### src/rtl/ffd_piso_tx.sv
// PISO serial transmitter: start bit, WIDTH data bits LSB-first, stop bit; one bit per enable tick.
// Start bit appears the cycle after load; load_ready stays low for the whole frame, so loads made while busy are ignored.
module ffd_piso_tx #(
    parameter int WIDTH = 4
) (
    input  logic             clk,
    input  logic             reset,
    input  logic             load_valid,
    output logic             load_ready,
    input  logic [WIDTH-1:0] data_in,
    input  logic             enable,
    output logic             serial_out,
    output logic             busy,
    output logic             done
);
    localparam int CW = $clog2(WIDTH);
    localparam logic [CW-1:0] LAST_BIT = CW'(WIDTH - 1);

    typedef enum logic [1:0] {IDLE, START, SHIFT, STOP} state_t;

    state_t          state_q;
    logic [WIDTH-1:0] shreg_q;
    logic [CW-1:0]   bitcnt_q;
    logic            serial_q;
    logic            busy_q;
    logic            done_q;
    logic            ready_q;

    always_ff @(posedge clk or posedge reset) begin
        if (reset) begin
            state_q  <= IDLE;
            shreg_q  <= '0;
            bitcnt_q <= '0;
            serial_q <= 1'b1;
            busy_q   <= 1'b0;
            done_q   <= 1'b0;
            ready_q  <= 1'b1;
        end else begin
            done_q <= 1'b0;
            case (state_q)
                IDLE: begin
                    // Capture ignores enable so a simultaneous tick is not spent on the start bit.
                    if (load_valid) begin
                        shreg_q  <= data_in;
                        state_q  <= START;
                        busy_q   <= 1'b1;
                        ready_q  <= 1'b0;
                        serial_q <= 1'b0;
                    end
                end
                START: begin
                    if (enable) begin
                        serial_q <= shreg_q[0];
                        shreg_q  <= {1'b0, shreg_q[WIDTH-1:1]};
                        bitcnt_q <= '0;
                        state_q  <= SHIFT;
                    end
                end
                SHIFT: begin
                    if (enable) begin
                        if (bitcnt_q != LAST_BIT) begin
                            serial_q <= shreg_q[0];
                            shreg_q  <= {1'b0, shreg_q[WIDTH-1:1]};
                            bitcnt_q <= bitcnt_q + 1'b1;
                        end else begin
                            serial_q <= 1'b1;
                            state_q  <= STOP;
                        end
                    end
                end
                STOP: begin
                    if (enable) begin
                        state_q <= IDLE;
                        busy_q  <= 1'b0;
                        ready_q <= 1'b1;
                        done_q  <= 1'b1;
                    end
                end
                default: state_q <= IDLE;
            endcase
        end
    end

    assign serial_out = serial_q;
    assign busy       = busy_q;
    assign done       = done_q;
    assign load_ready = ready_q;

endmodule

### config.mk
export PLATFORM = ihp-sg13g2
export DESIGN_NAME = ffd_piso_tx
export DESIGN_NICKNAME = d
export VERILOG_FILES = /design/src/rtl/ffd_piso_tx.sv
export SDC_FILE = /design/constraint.sdc
export NUM_CORES = 1
export LEC_CHECK = 0
export BUFFER_PORTS_ARGS = -buffer_cell sg13g2_buf_4
export CAP_MARGIN = 20
export CELL_PAD_IN_SITES_DETAIL_PLACEMENT = 0
export CELL_PAD_IN_SITES_GLOBAL_PLACEMENT = 1
export CORE_AREA = 18 18 81 84
export CTS_BUF_LIST = sg13g2_buf_16
export CTS_CLUSTER_DIAMETER = 30
export DETAILED_ROUTE_END_ITERATION = 12
export DIE_AREA = 0 0 99 102
export PLACE_DENSITY = 0.61
export RECOVER_POWER = 100
export SKIP_LAST_GASP = 1
export SLEW_MARGIN = 30
export SYNTH_ARGS = -nofsm -noshare
export SYNTH_HDL_FRONTEND = slang
export SYNTH_SLANG_ARGS = --single-unit
### constraint.sdc
create_clock -name clk -period 2.55 [get_ports clk]
set_input_delay 0.1275 -clock clk [delete_from_list [all_inputs] [get_ports clk]]
set_output_delay 0.1275 -clock clk [all_outputs]
set_load 0.01 [all_outputs]
==> results of run 1 <==
-- synth_stat cells (2+ instances only) --
| master | number | area, um^2 |
|---|---|---|
| buf_8 | 2 | 47.2 |
| mux2_1 | 7 | 127 |
| inv_1 | 5 | 27.2 |
| a21oi_1 | 2 | 18.1 |
| dfrbpq_1 | 12 | 588 |
| nand3_1 | 2 | 18.1 |
| and2_1 | 3 | 27.2 |
| nand2b_1 | 2 | 18.1 |
| nand2_1 | 3 | 21.8 |
| xnor2_1 | 2 | 29.0 |
| o21ai_1 | 8 | 72.6 |
| nor2_1 | 3 | 21.8 |
-- area by class of cell --
cell class                      count  area share
Timing Repair Buffer               14       0.129
Sequential cell                    12       0.435
Multi-Input combinational cell     38       0.315
Clock buffer                        3       0.101
Inverter                            5      0.0201
-- state kept, by name (all words and copies together), names as in the netlist --
| name | flops |
|---|---|
| state_q | 2 |
| load_ready | 1 |
| done | 1 |
| serial_out | 1 |
| bitcnt_q | 2 |
| busy | 1 |
| shreg_q | 4 |
-- power by group through the flow --
stage	sequential [mW]	clock [mW]	combinational, mW
5_1_grt	0.418	0.232	0.280
4_1_cts	0.411	0.226	0.263
3_3_place_gp	0.412	0	0.261
3_5_place_dp	0.413	0	0.262
2_1_floorplan	0.403	0	0.217
6_report	0.409	0.223	0.251
-- kinds of logic (layout without fill, tap and decap cells) --
kind of cell / Yosys count / in the layout / synth area share
compound gates: 13 / 13 / 0.118
buf+inv: 7 / 22 / 0.0683
xor+xnor: 2 / 2 / 0.0267
mux: 7 / 7 / 0.117
simple gates: 16 / 16 / 0.130
flops: 12 / 12 / 0.540
-- worst paths after layout --
| path | slack (ns) | from | to |
|---|---|---|---|
| setup / recovery | 1.48 | state_q[0] | shreg_q[3] |
| max in group asynchronous | 1.82 | reset | bitcnt_q[0] |
| min in group asynchronous | 0.48 | reset | shreg_q[3] |
| hold / removal | 0.18 | enable | state_q[0] |
| setup reg to reg | 1.48 | state_q[0] | shreg_q[3] |
| hold reg to reg | 0.27 | state_q[0] | done |
-- critical path, delay by kind of cell, from the launching register on --
| kind | cells | cell delay [ns] |
|---|---|---|
| compound gates | 1 | 0.13 |
| mux | 1 | 0.22 |
| simple gates | 1 | 0.14 |
| flops | 1 | 0.17 |
| buf+inv | 2 | 0.28 |
-- metrics by stage --
step | instance area [um^2] | hold WS (ns)
after global routing | 1350 | 0.173
after global placement | 1220 | 0.259
final | 1350 | 0.179
after CTS | 1360 | 0.173
after floorplan | 1090 | 0.211
after detailed placement | 1220 | 0.264
-- routing by layer --
layer	global-route usage	share of wire	vias up	routed length [um]
Metal4	0	0.0018	0	3
Metal2	0.0550	0.51	186	823
Metal5	0	0	-	0
Metal1	-	-	232	-
Metal3	0.0457	0.49	2	795
==> summary.md, run 1 <==
| Metric | Value |
|---|---|
| Switching pwr | 199 uW |
| CTS sink count | 12 |
| Area of the die | 0.0101 mm^2 |
| Distinct cell type count after synthesis | 18 |
| Vias per Instance | a little under 6 |
| Synthesized area per cell | around 19 um^2 |
| ANT cells | 0 |
| Port bufs | 11 |
| Most frequent cells in the layout | dfrbpq_1 (12), o21ai_1 (8), mux2_1 (7), buf_4 (6), inv_1 (5) |
| Total grt overflow | 0 |
| Initial antenna violation count | 0 |
| Crit-path max FO | 8 |
| Total power draw | just under 900 uW |
| Root Buffer Master | buf_16 |
| Multi-input logic area | 426 um^2 |
| R2R cell count | 5 |
| Final hold vios | 0 |
| Dpl hpwl | between 1000 and 1500 um |
| Mapped Nets | 65 |
| CP Class | reg -> reg |
| Most common cell after layout, fill and taps aside | dfrbpq_1 |
| Syn Std Cell Area | roughly 0.0011 mm^2 |
| Area of the core | between 0.004 and 0.005 mm^2 |
| Layout Cells excl Fill | 72 |
| Crit path required time | between 2 and 3 ns |
| Tap cells | 0 |
| Critical Path AT | ~1.1 ns |
| Max_slew headroom | 0.877 |
| Yosys warns | 1 |
| Clock Skew | roughly 0.001 ns |
| Final setup vio count | 0 |
| # resized after CTS | 0 |
| Placed cell count | just under 70 |
| Slowest Stage Delay on Critical Path | 0.22 ns |
| Sequential Power Share | 0.463 |
| Io pins | 12 |
| Die span in x | ~99 um |
| F_max | 935 MHz |
| Number of routed nets with antenna violations | 0 |
| Slowest-stage cell, CP | mux2_1 |
| Hold-fix buffers, CTS | 0 |
| Setup_tns | 0 ns |
| Status | finished, final reports clean |
| Clock transition at the registers of the reported paths | 0.02 ns |
| Switching share of power | 0.225 |
| Fin crit share | 0.419 |
| Final Core Density | 0.337 |
| RSZ-0062 raised after global routing | no |
| Fin nets | between 80 and 90 |
| Area growth, synth to finish | 24.2% |
| WL per Instance | ~23 um |
| H-Tree Depth | 1 |
| Via Count | 420 |
| Tightest Hold Check Type | in -> reg |
| Final-layout fill cell count | 259 |
| Row count | 17 |
| Crit path cell chain | buf_1, inv_1, or2_1, o21ai_1, mux2_1 |
| Num CTS Buffers | 3 |
| Crit. End Element | flop |
| Clock buffer depth | 2 |
| Combinational power share | 0.284 |
| Pint | slightly below 700 uW |
| Mapped Cells | 57 |
| Setup ws final | 1.48 ns |
| Max-fanout violation count | 0 |
| Drt drc | 0 |
| Max-slew violations | 0 |
| Clock power share | 0.253 |
| DRT Pass-1 Iters | 2 |
| Register area share after synthesis | 0.540 |
| Share of post-route cells with drive strength above 1 | 0.153 |
| CTS tree | done |
| Cell Pwr Density | 653 mW/mm^2 |
| Worst-Margin Slew | 0.308 ns |
| Post-CTS setup buffers | 0 |
| Minimum clock period | 1.07 ns |
| Critical Path Start Type | flop |
| MaxCap Viol Count | 0 |
| First-pass GRT wire length | 2710 um |
| Largest net degree at the start of global routing | 9 |
| Final Wtd Congestion | about 0.46 |
| Hold depth | 2 |
| Worst slack, placed | 1.48 ns |
| Total GRT Usage | 0.0250 |
| Initial Util | 0.271 |
| Number of global-route vias before repair | 458 |
| Die Ht | about 100 um |
| FF+latch count, synth | 12 |
| WL final | 1620 um |
| DR iter-0 viols | 24 |
| Main flop type after synthesis | dfrbpq_1 |
| Maximum vdd ir drop | 2510 uV |
| Sequential Area | 588 um^2 |
| Pleak | roughly 180 nW |
| Clk Latency, worst-skew pair | 0.12 ns |
No activity file was read; power rests on OpenSTA's default activity.
==> inputs of run 2 (changes only) <==
- PLACE_DENSITY: 0.61 -> 0.63
- clock period: 2.55 -> 0.9 ns (I/O delays scaled with it)
==> summary.md, run 2 (synthesis gave the netlist of run 1 again) <==
| Metric | Value |
|---|---|
| Status | finished, final reports clean |
| Switching share of power | 0.225 (about the same) |
| Max_slew headroom | 0.918 (+0.0405) |
| Final setup vio count | 0 (unchanged) |
| Worst-Margin Slew | 0.207 ns (-0.102 ns) |
| Row count | 17 (unchanged) |
| DRT Pass-1 Iters | 3 (+1) |
| Cell Pwr Density | 1820 mW/mm^2 (+180%) |
| Clock power share | 0.249 (-0.004) |
| WL per Instance | 19.9 um (-12%) |
| F_max | 1160 MHz (+24%) |
| MaxCap Viol Count | 0 (unchanged) |
| Metal2 Routed Length | 940 um (+14%) |
| Num CTS Buffers | 3 (unchanged) |
| Area of the die | 0.0101 mm^2 (unchanged) |
| Number of global-route vias before repair | 484 (+5.7%) |
| Dpl hpwl | 1330 um (+3.6%) |
| Max-fanout violation count | 0 (unchanged) |
| Final Core Density | 0.358 (+0.0213) |
| Most frequent cells in the layout | dfrbpq_1 (11), buf_1 (11), o21ai_1 (8), mux2_1 (7) |
| Maximum vdd ir drop | 5330 uV (+110%) |
| WL final | 1650 um (+1.7%) |
| Routed wl Metal4 | 0 um (-100%) |
| Top routing layer in use | Metal3 |
| Final Wtd Congestion | 0.460 (+0.97%) |
| Clock Skew | 0.000223 ns (-0.000800 ns) |
| Via Count | 444 (+5.7%) |
| Switching pwr | 586 uW (+200%) |
| Largest net degree at the start of global routing | 9 (unchanged) |
| Area growth, synth to finish | 32.0% |
| Reg-to-reg setup timing slack | 0.04 ns (-1.44 ns) |
| Setup crit end | shreg_q[3] |
| Minimum clock period | 0.861 ns (-0.208 ns) |
| Initial Util | 0.271 (unchanged) |
| Clock transition at the registers of the reported paths | 0.02 ns (about the same) |
| Pleak | 167 nW (-4.8%) |
| Vias per Instance | 5.35 (-8.3%) |
| Share of post-route cells with drive strength above 1 | 0.181 (+0.0279) |
| Hold-fix buffers, CTS | 0 (unchanged) |
| Layout Cells excl Fill | 83 (+15%) |
| Crit. End Element | flop |
| Clock buffer depth | 2 (unchanged) |
| ANT cells | 0 (unchanged) |
| Initial antenna violation count | 0 (unchanged) |
| Critical Path AT | 0.86 ns (-0.21 ns) |
| Tap cells | 0 (unchanged) |
| DR iter-0 viols | 7 (-71%) |
| Crit path required time | 0.90 ns (-1.65 ns) |
| Fin nets | 92 (+12%) |
| CTS sink count | 12 (unchanged) |
| Largest Register | shreg_q |
| Metal3 WL | 709 um (-11%) |
| Area of the core | 0.00401 mm^2 (unchanged) |
| Io pins | 12 (unchanged) |
| Die Ht | 102 um (unchanged) |
| R2R cell count | 5 (unchanged) |
| Max-slew violations | 0 (unchanged) |
| RSZ-0062 raised after global routing | yes |
| Number of routed nets with antenna violations | 0 (unchanged) |
| CP Launch Point | state_q[1] |
| CTS tree | done |
| Pint | 2.02 mW (+200%) |
| Die span in x | 99 um (unchanged) |
| Drt drc | 0 (unchanged) |
| Placed cell count | 75 (+8.7%) |
| CP Class | reg -> reg |
| Crit-path max FO | 5 (-3) |
| Port bufs | 11 (unchanged) |
| Tightest Hold Check Type | in -> reg |
| Critical Path Start Type | flop |
| H-Tree Depth | 1 (unchanged) |
| First-pass GRT wire length | 2800 um (+3.2%) |
| Total GRT Usage | 0.0261 (+0.00104) |
| Sequential Power Share | 0.437 (-0.026) |
| Final hold vios | 0 (unchanged) |
| Combinational power share | 0.315 (+0.031) |
| Root Buffer Master | buf_16 |
| Total power draw | 2.61 mW (+200%) |
| RR Endpoint | shreg_q[3] |
| Clk Latency, worst-skew pair | 0.12 ns (about the same) |
| Fin crit share | 0.957 (+0.538) |
| Max reg flops | 4 (unchanged) |
| Top Registers | shreg_q: 4 flops, bitcnt_q: 2 flops, state_q: 2 flops |
| Total grt overflow | 0 (unchanged) |
| R2R Path Start | state_q[1] |
## run 2: stage by stage
step                cell area, um^2  TNS [ns]  hold WS, ns  setup WS [ns]
floorplan                      1090    -0.404        0.128        -0.0909
global placement               1270         0        0.217        0.00696
detailed placement             1270  -0.00558        0.220       -0.00453
CTS                            1410         0       0.0906       0.000629
global route                   1440   -0.0394       0.0952        -0.0156
finish                         1440         0       0.0934         0.0386
## run 2: area by class of cell
class / count / area, um^2
fill: 270 / 2570
inverter: 5 / 27.2
multi-input combinational: 38 / 426
sequential: 12 / 590
clock buffer: 3 / 136
clock inverter: 1 / 5.44
timing repair buffer: 24 / 252
## run 2: power groups by stage
| stage | registers, mW | clock network (mW) | logic [mW] |
|---|---|---|---|
| global placement | 1.15 | 0 | 0.796 |
| detailed placement | 1.16 | 0 | 0.799 |
| floorplan | 1.15 | 0 | 0.615 |
| global route | 1.17 | 0.682 | 0.909 |
| CTS | 1.15 | 0.655 | 0.803 |
| finish | 1.14 | 0.649 | 0.821 |
## run 2: worst max-delay path, cell delays in order, from the launching register on
cell	delay [ns]
dfrbpq_2	0.19
nand2b_1	0.10
or2_1	0.12
o21ai_1	0.04
buf_2	0.13
mux2_1	0.17
## run 2: worst min path at each step
stage               startpoint          to  slack (ns)  cells past startpoint
floorplan               enable  state_q[0]        0.13                      1
global placement        enable  state_q[0]        0.22                      2
detailed placement      enable  state_q[0]        0.22                      2
CTS                     enable  state_q[0]        0.09                      2
global route            enable  state_q[0]         0.1                      2
finish                  enable  state_q[0]        0.09                      2
## run 2: routing by layer
layer / vias to the layer above / GRT usage
Metal5: - / 0
Metal4: 0 / 0
Metal3: 0 / 0.0390
Metal2: 190 / 0.0682
Metal1: 254 / -
## run 2: timing repair
| action | in CTS | in global routing |
|---|---|---|
| gates resized for setup | 0 | 1 |
| setup buffers | 0 | 4 |
| endpoints found under the setup margin | 2 | 5 |
| pin swaps | 1 | 4 |
==> inputs of run 3 (changes only) <==
- PLACE_DENSITY: 0.63 -> 0.61
- clock period: 0.9 -> 0.95 ns (I/O delays scaled with it)
==> summary.md, run 3 (synthesis gave the netlist of run 1 again) <==
| Metric | Value |
|---|---|
| Max-slew violations | 0 (unchanged) |
| Family with the most delay on the worst path | simple AND/OR/NAND/NOR gates |
| Final-layout fill cell count | 263 (-2.6%) |
| Cell Pwr Density | 1730 mW/mm^2 (-4.9%) |
| ANT cells | 0 (unchanged) |
| Fin nets | 87 (-5.4%) |
| Max_slew headroom | 0.908 (-0.00940) |
| Drt drc | 0 (unchanged) |
| Critical Path AT | 0.89 ns (+0.03 ns) |
| Clock transition at the registers of the reported paths | 0.02 ns (about the same) |
| Most common cell after layout, fill and taps aside | dfrbpq_1 |
| Tap cells | 0 (unchanged) |
| Share of post-route cells with drive strength above 1 | 0.167 (-0.0141) |
| WP buf/inv | 1 (unchanged) |
| Via Count | 425 (-4.3%) |
| Vias per Instance | 5.45 (+1.9%) |
| Final setup vio count | 0 (unchanged) |
| Initial Util | 0.271 (unchanged) |
| Area growth, synth to finish | 29.0% |
| Fin crit share | 0.935 (-0.0217) |
| DRT Pass-1 Iters | 4 (+1) |
| Io pins | 12 (unchanged) |
| Slowest-stage cell, CP | dfrbpq_2 |
| Max-fanout violation count | 0 (unchanged) |
| H-Tree Depth | 1 (unchanged) |
| Row count | 17 (unchanged) |
| # resized after CTS | 0 (unchanged) |
| Hold depth | 2 (unchanged) |
| Port bufs | 11 (unchanged) |
| Clock power share | 0.254 (+0.005) |
| Sequential Power Share | 0.450 (+0.013) |
| Sequential Area | 590 um^2 (unchanged) |
| Total GRT Usage | 0.0268 (+0.000730) |
| Number of global-route vias before repair | 493 (+1.9%) |
| First-pass GRT wire length | 2870 um (+2.3%) |
| Combinational power share | 0.296 (-0.019) |
| WL per Instance | 21.7 um (+9.1%) |
| Total grt overflow | 0 (unchanged) |
| Clk Latency, worst-skew pair | 0.12 ns (about the same) |
| RSZ-0062 raised after global routing | no |
| Pint | 1.88 mW (-7.0%) |
| Largest Register | shreg_q |
| Switching share of power | 0.224 (-0.000668) |
| Number of routed nets with antenna violations | 0 (unchanged) |
| Area of the core | 0.00401 mm^2 (unchanged) |
| Largest net degree at the start of global routing | 9 (unchanged) |
| Crit path required time | 0.95 ns (+0.05 ns) |
| Maximum vdd ir drop | 9120 uV (+71%) |
| Final Wtd Congestion | 0.451 (-2.0%) |
| Minimum clock period | 0.889 ns (+0.0273 ns) |
| Area of the die | 0.0101 mm^2 (unchanged) |
| Crit path depth | 5 (unchanged) |
| CTS tree | done |
| Root Buffer Master | buf_16 |
| Crit. End Element | flop |
| Setup ws final | 0.0614 ns (+0.0227 ns) |
| Initial antenna violation count | 0 (unchanged) |
| Total power draw | 2.42 mW (-7.0%) |
| Most frequent cells in the layout | dfrbpq_1 (11), o21ai_1 (8), mux2_1 (7), buf_1 (7) |
| MaxCap Viol Count | 0 (unchanged) |
| Die span in x | 99 um (unchanged) |
| Num CTS Buffers | 3 (unchanged) |
| CP Class | reg -> reg |
| Dpl hpwl | 1330 um (about the same) |
| Worst slack, placed | -0.0533 ns (-0.0488 ns) |
| CTS sink count | 12 (unchanged) |
| Multi-input logic area | 426 um^2 (unchanged) |
| Crit path cell chain | nand2b_1, or2_1, o21ai_1, buf_2, mux2_1 |
| Tightest Hold Check Type | in -> reg |
| Slowest Stage Delay on Critical Path | 0.20 ns (about the same) |
| Critical Path Start Type | flop |
| R2R cell count | 5 (unchanged) |
| Clock buffer depth | 2 (unchanged) |
| Final hold vios | 0 (unchanged) |
| WL final | 1690 um (+2.5%) |
| DR iter-0 viols | 21 (+14) |
| Die Ht | 102 um (unchanged) |
| Switching pwr | 543 uW (-7.3%) |
| Max reg flops | 4 (unchanged) |
| F_max | 1130 MHz (-3.1%) |
| Status | finished, final reports clean |
| Crit-path max FO | 5 (unchanged) |
| Clock Skew | 0.000973 ns (+0.000750 ns) |
| Top Registers | shreg_q: 4 flops, bitcnt_q: 2 flops, state_q: 2 flops |
| Worst-Margin Slew | 0.230 ns (+0.0236 ns) |
| Pleak | 171 nW (+2.2%) |
[run 3: cell count changes in the layout (fill, tap and decap cells not counted), sizes merged]
cell,before,now
buf,23,17
dlygate4sd2,4,5
[run 3: area by class of cell]
class | instances | area share
clock inverter | 1 | 0.00388
clock buffer | 3 | 0.0969
inverter | 5 | 0.0194
timing repair buffer | 19 | 0.156
multi-input combinational | 38 | 0.304
sequential | 12 | 0.420
[run 3: power groups by stage]
stage / Sequential [mW] / Clock (mW) / Combinational, mW
finish: 1.09 / 0.617 / 0.718
global route: 1.12 / 0.646 / 0.815
CTS: 1.10 / 0.627 / 0.747
detailed placement: 1.10 / 0 / 0.727
global placement: 1.10 / 0 / 0.720
floorplan: 1.09 / 0 / 0.582
[run 3: path summary, 6_finish.rpt]
check / start / endpoint / slack, ns
hold / removal: enable / state_q[0] / 0.1
hold reg to reg: state_q[1] / state_q[1] / 0.31
setup / recovery: state_q[1] / shreg_q[1] / 0.06
setup reg to reg: state_q[1] / shreg_q[1] / 0.06
max in group asynchronous: reset / busy / 0.30
min in group asynchronous: reset / state_q[1] / 0.38
[run 3: what timing repair did]
action / CTS / global route
setup buffers: 1 / 0
hold buffers: 0 / 0
setup endpoints to repair: 5 / 0
[run 3: metrics by stage]
step / TNS, ns / hold WS, ns / std cells / utilization / cell area (um^2)
2_1_floorplan: -0.164 / 0.131 / 57 / - / 1090
3_3_place_gp: -0.0531 / 0.219 / 73 / 0.314 / 1260
3_5_place_dp: -0.201 / 0.220 / 73 / 0.314 / 1260
4_1_cts: 0 / 0.0894 / 78 / 0.352 / 1410
5_1_grt: 0 / 0.110 / 78 / 0.350 / 1400
6_report: 0 / 0.0956 / 78 / 0.350 / 1400
[run 3: layer usage]
metal / global-route usage / wire length, um / up-vias
Metal4: 0 / 19 / 0
Metal3: 0.0405 / 679 / 4
Metal1: - / - / 244
Metal2: 0.0696 / 992 / 177
Metal5: 0 / 0 / -
